`src/rtl/uart_pkg.sv`:
```
// Shared types and helpers for the UART receive path.
package uart_pkg;

  typedef enum logic [1:0] {
    RX_IDLE,
    RX_START,
    RX_DATA,
    RX_STOP
  } uart_rx_state_e;

  localparam int UART_DATA_BITS = 8;

  // Clocks per oversample tick, rounded to the nearest integer.
  function automatic int uart_div(input longint clk, input longint baud, input longint os);
    longint den;
    den = baud * os;
    return int'((clk + den / 2) / den);
  endfunction

endpackage

```
`src/rtl/uart_baud_tick.sv`:
```
// Oversample tick generator: one-clock pulse every DIV clocks, re-phased by restart_i.
module uart_baud_tick #(
  parameter int DIV = 27
) (
  input  logic clk_i,
  input  logic rst_ni,
  input  logic restart_i,
  output logic tick_o
);

  localparam int CW = (DIV > 2) ? $clog2(DIV) : 1;
  localparam logic [CW-1:0] CNT_LAST = CW'(DIV - 1);

  logic [CW-1:0] cnt;

  if (DIV < 2) begin : g_bad_div
    $error("uart_baud_tick: DIV must be at least 2");
  end

  // Free-running divider; a restart pulls it back to zero so ticks align to the start edge.
  always_ff @(posedge clk_i or negedge rst_ni) begin
    if (!rst_ni) begin
      cnt <= '0;
    end else if (restart_i) begin
      cnt <= '0;
    end else if (cnt == CNT_LAST) begin
      cnt <= '0;
    end else begin
      cnt <= cnt + 1'b1;
    end
  end

  assign tick_o = (cnt == CNT_LAST);

endmodule

```
`src/rtl/uart_rx_core.sv`:
```
// Oversampling 8N1 UART receiver with a data/ready holding register and sticky error flags.
module uart_rx_core
  import uart_pkg::*;
#(
  parameter int CLK_FREQ   = 50_000_000,
  parameter int BAUD       = 115200,
  parameter int OVERSAMPLE = 16
) (
  input  logic       clk_i,
  input  logic       rst_ni,
  input  logic       rxd_i,
  input  logic       rx_clear_i,
  output logic [7:0] rx_data_o,
  output logic       rx_ready_o,
  output logic       frame_err_o,
  output logic       overrun_o,
  output logic       rx_idle_o
);

  localparam int DIV = uart_div(CLK_FREQ, BAUD, OVERSAMPLE);
  localparam int SW  = $clog2(OVERSAMPLE);
  localparam int M   = OVERSAMPLE / 2;
  localparam int BW  = $clog2(UART_DATA_BITS);

  localparam logic [SW-1:0] S_LAST  = SW'(OVERSAMPLE - 1);
  localparam logic [SW-1:0] S_EARLY = SW'(M - 1);
  localparam logic [SW-1:0] S_MID   = SW'(M);
  localparam logic [SW-1:0] S_LATE  = SW'(M + 1);
  localparam logic [BW-1:0] BIT_LAST = BW'(UART_DATA_BITS - 1);

  if (OVERSAMPLE < 8 || (OVERSAMPLE % 2) != 0) begin : g_bad_os
    $error("uart_rx_core: OVERSAMPLE must be even and at least 8");
  end

  logic rxd_meta;
  logic rxd_sync;
  logic rxd_prev;
  logic start_edge;
  logic restart;
  logic tick;

  uart_rx_state_e state;
  logic [SW-1:0]  s_cnt;
  logic [SW-1:0]  s_next;
  logic [BW-1:0]  bit_idx;
  logic           samp_early;
  logic           samp_mid;
  logic           majority;
  logic [UART_DATA_BITS-1:0] shift_reg;
  logic           stop_valid;
  logic           stop_bit;

  // Two-flop synchroniser plus a history flop for falling-edge detection; idles high.
  always_ff @(posedge clk_i or negedge rst_ni) begin
    if (!rst_ni) begin
      rxd_meta <= 1'b1;
      rxd_sync <= 1'b1;
      rxd_prev <= 1'b1;
    end else begin
      rxd_meta <= rxd_i;
      rxd_sync <= rxd_meta;
      rxd_prev <= rxd_sync;
    end
  end

  assign start_edge = rxd_prev & ~rxd_sync;
  assign restart    = (state == RX_IDLE) && start_edge;
  assign s_next     = (s_cnt == S_LAST) ? '0 : s_cnt + 1'b1;
  assign majority   = (samp_early & samp_mid) | (samp_early & rxd_sync) | (samp_mid & rxd_sync);

  uart_baud_tick #(
    .DIV(DIV)
  ) u_tick (
    .clk_i    (clk_i),
    .rst_ni   (rst_ni),
    .restart_i(restart),
    .tick_o   (tick)
  );

  // Frame FSM: each tick advances the in-bit index; bit decisions land on the third mid-bit sample.
  always_ff @(posedge clk_i or negedge rst_ni) begin
    if (!rst_ni) begin
      state      <= RX_IDLE;
      s_cnt      <= '0;
      bit_idx    <= '0;
      samp_early <= 1'b1;
      samp_mid   <= 1'b1;
      shift_reg  <= '0;
      stop_valid <= 1'b0;
      stop_bit   <= 1'b0;
    end else begin
      stop_valid <= 1'b0;
      case (state)
        RX_IDLE: begin
          if (start_edge) begin
            state <= RX_START;
            s_cnt <= '0;
          end
        end
        RX_START: begin
          if (tick) begin
            s_cnt <= s_next;
            if (s_next == S_LATE && majority) begin
              state <= RX_IDLE;
              s_cnt <= '0;
            end else if (s_cnt == S_LAST) begin
              state   <= RX_DATA;
              bit_idx <= '0;
            end
          end
        end
        RX_DATA: begin
          if (tick) begin
            s_cnt <= s_next;
            if (s_next == S_LATE) begin
              shift_reg <= {majority, shift_reg[UART_DATA_BITS-1:1]};
            end
            if (s_cnt == S_LAST) begin
              if (bit_idx == BIT_LAST) begin
                state <= RX_STOP;
              end else begin
                bit_idx <= bit_idx + 1'b1;
              end
            end
          end
        end
        RX_STOP: begin
          if (tick) begin
            s_cnt <= s_next;
            if (s_next == S_LATE) begin
              stop_valid <= 1'b1;
              stop_bit   <= majority;
              state      <= RX_IDLE;
              s_cnt      <= '0;
            end
          end
        end
        default: state <= RX_IDLE;
      endcase
      if (tick && state != RX_IDLE) begin
        if (s_next == S_EARLY) samp_early <= rxd_sync;
        if (s_next == S_MID)   samp_mid   <= rxd_sync;
      end
    end
  end

  // Commit one clock after the stop decision; a new byte or error outranks a same-cycle clear.
  always_ff @(posedge clk_i or negedge rst_ni) begin
    if (!rst_ni) begin
      rx_data_o   <= '0;
      rx_ready_o  <= 1'b0;
      frame_err_o <= 1'b0;
      overrun_o   <= 1'b0;
    end else begin
      if (rx_clear_i) begin
        rx_ready_o  <= 1'b0;
        frame_err_o <= 1'b0;
        overrun_o   <= 1'b0;
      end
      if (stop_valid) begin
        if (!stop_bit) begin
          frame_err_o <= 1'b1;
        end else if (!rx_ready_o || rx_clear_i) begin
          rx_data_o  <= shift_reg;
          rx_ready_o <= 1'b1;
        end else begin
          overrun_o <= 1'b1;
        end
      end
    end
  end

  assign rx_idle_o = (state == RX_IDLE);

endmodule

```
`config.mk`:
```
export PLATFORM = asap7
export DESIGN_NAME = uart_rx_core
export DESIGN_NICKNAME = d
export VERILOG_FILES = /design/src/rtl/uart_pkg.sv /design/src/rtl/uart_baud_tick.sv /design/src/rtl/uart_rx_core.sv
export SDC_FILE = /design/constraint.sdc
export NUM_CORES = 1
export LEC_CHECK = 0
export BUFFER_PORTS_ARGS = -buffer_cell BUFx4_ASAP7_75t_R
export CAP_MARGIN = 20
export CORE_MARGIN = 1
export CORE_UTILIZATION = 59
export CORNER = TC
export CTS_BUF_LIST = BUFx8_ASAP7_75t_R
export DETAILED_ROUTE_END_ITERATION = 8
export MAX_ROUTING_LAYER = M5
export PLACE_DENSITY = 0.87
export RECOVER_POWER = 50
export SLEW_MARGIN = 25
export SYNTH_ARGS = -nofsm -noshare
export SYNTH_HDL_FRONTEND = slang
export SYNTH_SLANG_ARGS = --single-unit
```
`constraint.sdc`:
```
# times in ps, capacitances in fF
create_clock -name clk_i -period 375 [get_ports clk_i]
set_input_delay 18.75 -clock clk_i [delete_from_list [all_inputs] [get_ports clk_i]]
set_output_delay 18.75 -clock clk_i [all_outputs]
set_load 0.5 [all_outputs]
```
# ---- Word level (Yosys, flattened, before mapping)
# Cells that the tools add are included.
dict set report word_totals {
  register_bits 40
  inputBits 4
  output_inout_bits 12
  wordCells 103
}
dict set report classes {
  n_addsub 3
  eq_ne 20
  mux 41
  bitwise 7
  n_reduce_logical 16
}
# operator n
set op_table {}
lappend op_table {{two-way mux 4 bit} 7}
lappend op_table {{two-way mux 2 bit} 9}
lappend op_table {{two-way mux 3 bit} 6}
lappend op_table {{!= test 2 bit (second input constant)} 9}
lappend op_table {{one-hot mux 4 bit (4 select lines)} 1}
lappend op_table {{two-way mux 1 bit} 14}
lappend op_table {{== test 4 bit (second input constant)} 3}
lappend op_table {{two-way mux 5 bit} 2}
lappend op_table {{AND reduction 3 bit} 3}
lappend op_table {{one-hot mux 2 bit (4 select lines)} 1}
lappend op_table {{AND reduction 8 bit} 1}
lappend op_table {{AND reduction 7 bit} 1}
lappend op_table {{one-hot mux 3 bit (2 select lines)} 1}
lappend op_table {{adder 5 x 1 -> 5 bit (second input constant)} 1}
lappend op_table {{== test 5 bit (second input constant)} 1}
lappend op_table {{adder 4 x 1 -> 4 bit (second input constant)} 1}
lappend op_table {{bitwise AND 1 bit} 4}
lappend op_table {{== test 2 bit (second input constant)} 2}
lappend op_table {{== test 4 x 3 -> 1 bit (second input constant)} 1}
lappend op_table {{AND reduction 2 bit} 2}
lappend op_table {{AND reduction 4 bit} 1}
lappend op_table {{nonzero test 2 bit} 2}
lappend op_table {{adder 3 x 1 -> 3 bit (second input constant)} 1}
lappend op_table {{== test 3 bit (second input constant)} 1}
lappend op_table {{other kinds (9)} 12}

# ---- Logic depth before layout (Yosys ltp)
dict set report logic_depth {
  word_depth 7
  depth_mapped 7
  depth_no_buf 5
}

# ---- Hierarchy
# Synthesis repeated with hierarchy kept, for this count alone.
dict set report unflattened {
  hier_cells 208
  area_unflattened_um2 29.991
}
# mod n_inst cells_per_inst area_per_inst_um2 seq_area_each_um2
set by_module_without_submodules {}
lappend by_module_without_submodules {uart_rx_core 1 175 25.705 13.268}
lappend by_module_without_submodules {uart_baud_tick 1 33 4.287 1.895}

# ---- Worst setup path after synthesis
# OpenSTA, ideal clock, no wires.
dict set report synth_path {
  path_kind {reg-to-reg}
  startpoint {register s_cnt[0]}
  endpoint {register bit_idx[2]}
  setup_ps 28.5
  t_arrival_ps 262.4
  required_time_ps 346.5
  slack_ps 84.0
  stages_incl_launch_ff 7
  n_path_buf 1
  period_less_slack_ps 291.0
  path_cell_list {DFFASRHQNx1 > BUFx6f > OR4x1 > OR5x1 > OR4x1 > AO21x1 > OAI21x1}
}
dict set report synth_between {
  elab_chain_len 6
  elab_cells_between_ends 9
  cone_classes {1 x add/sub; 5 x eq/ne; 1 x mux; 2 x reduce/logical}
}
# element line
set synth_rtl {}
lappend synth_rtl {{start, declared} uart_rx_core.sv:43} ;# logic [SW-1:0] s_cnt;
lappend synth_rtl {{start signal, assigned} uart_rx_core.sv:102} ;# s_cnt <= s_next;
lappend synth_rtl {{start signal, assigned} uart_rx_core.sv:114} ;# s_cnt <= s_next;
lappend synth_rtl {{start signal, assigned} uart_rx_core.sv:129} ;# s_cnt <= s_next;
lappend synth_rtl {{adder 4 x 1 -> 4 bit / == test 4 bit (equally long branches)} {uart_rx_core.sv:68, uart_rx_core.sv:106, uart_rx_core.sv:118}}
lappend synth_rtl {{two-way mux 4 bit} uart_rx_core.sv:68} ;# assign s_next = (s_cnt == S_LAST) ? '0 : s_cnt + 1'b1;
lappend synth_rtl {{== test 4 bit} uart_rx_core.sv:103} ;# if (s_next == S_LATE && majority) begin
lappend synth_rtl {{logical AND 1 bit} uart_rx_core.sv:103}
lappend synth_rtl {{!= test 2 bit (no source line)} -}
lappend synth_rtl {{AND reduction 7 bit (no source line) *} -}
lappend synth_rtl {{end signal, assigned} uart_rx_core.sv:122} ;# bit_idx <= bit_idx + 1'b1;
lappend synth_rtl {{end, declared} uart_rx_core.sv:45} ;# logic [BW-1:0] bit_idx;
# Mark *: on every way between the ends. The rest lies on a longest branch, timed or not.
# A chain may end at the register's enable or synchronous reset.

# ---- Worst setup path after layout
# Same ends and word-level chain as after synthesis.

==> results.sh <==
export IMPL_outcome="completed"
export IMPL_path_clk_slew_ps=16
export IMPL_fin_util=0.7340
export IMPL_worstHoldStart="rx_clear_i"
export IMPL_r2r_start="s_cnt[0]"
export IMPL_drtIter0Drc=35
export IMPL_vias_per_cell=6.118
export IMPL_hold_depth=3
export IMPL_htreeDepth=2
export IMPL_die_height_um=9.016
export IMPL_grt_pass1_vias=1750
export IMPL_port_buffers=15
export IMPL_min_path_type="primary input to flop"
export IMPL_cts_hold_buffers=4
export IMPL_nNetsFinal=258
export IMPL_max_freq_ghz=3.280
export IMPL_dieWidth_um=9.016
export IMPL_drcViolationCount=0
export IMPL_synthXorXnorAreaFrac=0.01104
export IMPL_grt_pass1_wl_um=737
export IMPL_io_pins=16
export IMPL_synth_cell_types=30
export IMPL_drive_above_1_share=0.2392
export IMPL_syn_cell_area_sq_um=29.04
export IMPL_postRouteAntennaNets=0
export IMPL_finalWeightedCongestion=0.5362
export IMPL_grtUsageTotal=0.09331
export IMPL_cts_tree="built"
export IMPL_worst_pin_slew_ps=175.9
export IMPL_post_dp_hpwl_um=325.9
export IMPL_grt_max_degree=41
export IMPL_synthAdderAreaFrac=0.004518
export IMPL_relSlewSlack=0.4502
export IMPL_syn_avg_cell_area_sq_um=0.1482
export IMPL_row_count=25
export IMPL_grt_overflow=0
export IMPL_rrSetupSlack_ps=70
export IMPL_tns_ps=0
export IMPL_power_leakage_nw=26.11
export IMPL_synth_warnings=1
export IMPL_period_share=0.8129
export IMPL_ctsResizeCount=0
export IMPL_setup_viol=0
export IMPL_cp_end_kind="flop"
export IMPL_syn_to_final_growth_pct=18.83
export IMPL_worst_path_max_fanout=9
export IMPL_layout_common_cells="DFFASRHQNx1, TIEHIx1, INVx1, NAND2x1, AND2x2"
export IMPL_synth_comb_area_leader="simple AND/OR/NAND/NOR gates"
export IMPL_yosys_register_bits=40
export IMPL_diodes=0
export IMPL_seq_area_frac_synth=0.5221
export IMPL_period_needed_ps=304.8
export IMPL_r2r_end="bit_idx[2]"
export IMPL_path_class="flop to flop"
export IMPL_post_drt_wl_per_cell_um=1.430
export IMPL_skew_ps=2.517
export IMPL_power_density_nw_per_um2=9614
export IMPL_core_area_sq_um=47.02
export IMPL_maxCapViolCount=0
export IMPL_synth_compound_area_share=0.1637
export IMPL_final_hold_viol_count=0
export IMPL_yosysTopAreaCellShare=0.5221
export IMPL_clk_latency_ps=48
export IMPL_cts_setup_buffers=0
export IMPL_cts_buffers_inserted=5
export IMPL_start_util=0.6177
export IMPL_worst_setup_path_start_kind="flop"
export IMPL_required_ps=403
export IMPL_yosys_area_share_simple=0.2334
export IMPL_synthCells=196
export IMPL_clk_path_buf_depth=2
export IMPL_drt_total_wl_um=436
export IMPL_drv_slew=0
export IMPL_die_area_sq_um=81.29
export IMPL_rsz0062_at_grt="no"
export IMPL_ctsRootBufferMaster="BUFx8"
export IMPL_vdd_drop_max_mv=2.210
export IMPL_whs_endpoint="overrun_o"
export IMPL_r2r_cells=5
export IMPL_synth_area_leader_cell="DFFASRHQNx1"
export IMPL_critPathArrivalTime_ps=333
export IMPL_drt_first_pass_iters=3
export IMPL_numClockSinks=40
export IMPL_vias=1866
export IMPL_synth_area_leaders="DFFASRHQNx1, AOI21x1, NAND2x1, AND2x2, INVx1"
worst max path at each step:
stage                  start    endpoint  slack [ps]  depth (start not counted)
CTS                 s_cnt[0]  bit_idx[2]          72                          5
global route        s_cnt[0]  bit_idx[2]          63                          5
finish              s_cnt[0]  bit_idx[2]          70                          5
detailed placement  s_cnt[0]  bit_idx[2]          69                          5
floorplan           s_cnt[0]  bit_idx[2]          84                          6
global placement    s_cnt[0]  bit_idx[2]          71                          5
cell usage after synthesis:
master       number
AO221x1           1
AND2x2           15
MAJx2             1
AOI21x1          12
BUFx2             6
OA21x2           10
DFFASRHQNx1      40
BUFx6f            1
AND3x1            9
NOR3x1            1
AND4x1            7
OR4x1             6
OAI22x1           2
OA211x2           2
AO21x1            9
TIEHIx1           1
OAI21x1           4
OR5x1             1
INVx1            29
XOR2x2            1
AND5x1            1
OR3x1             7
OR2x2             3
AO21x2            1
NAND3x1           1
XNOR2x2           1
NAND2x1          16
AOI211x1          1
AO22x1            1
NOR2x1            6
critical path: stages, from the launching register on:
cell and delay, ps:
DFFASRHQNx1 86, OR4x1 57, OR5x1 65, OR4x1 43, AO21x1 25, OAI21x1 9
layer usage:
layer  routed length (um)  global-route usage  vias to the layer above
M7                      0                   -                        -
M6                      0                   -                        0
M5                      7             0.01854                        0
M4                     33             0.02396                        9
M3                    241              0.1573                       87
M2                    153              0.1471                     1042
M1                      -                   -                      728
logic make-up after synthesis:
group	after synthesis
AOI/OAI and AO/OA	43
xor gates and xnor gates	2
adders and majority gates	1
buffers and inverters	36
DFF	40
other	1
and+or+nand+nor	73
per-stage QoR:
step / setup WS (ps) / instances / power [W] / cell area (sq um) / hold slack (ps)
after floorplan: 84.04 / 235 / 0.0002296 / 30.75 / -7.918
after global placement: 71.22 / 293 / 0.0002375 / 33.15 / 31.26
after detailed placement: 69.18 / 293 / 0.0002396 / 33.15 / 31.45
after CTS: 71.76 / 305 / 0.0003322 / 34.54 / 4.009
after global routing: 63.21 / 305 / 0.0003421 / 34.51 / 3.664
final: 70.16 / 305 / 0.0003318 / 34.51 / 4.068
final cells by class:
cell class,instances,area [sq um]
tie,40,1.750
sequential,40,15.16
clock inverter,3,0.2187
tap,50,1.458
multi-input combinational,119,11.98
inverter,29,1.268
fill,252,12.51
clock buffer,5,0.8748
timing repair buffer,19,1.793
power by group:
group	switching [W]	internal, W	total (W)
sequential	0.0000303	0.000109	0.000140
clock	0.0000442	0.0000484	0.0000926
combinational	0.0000488	0.0000508	0.0000996
Power figures use the tool's default switching activity.
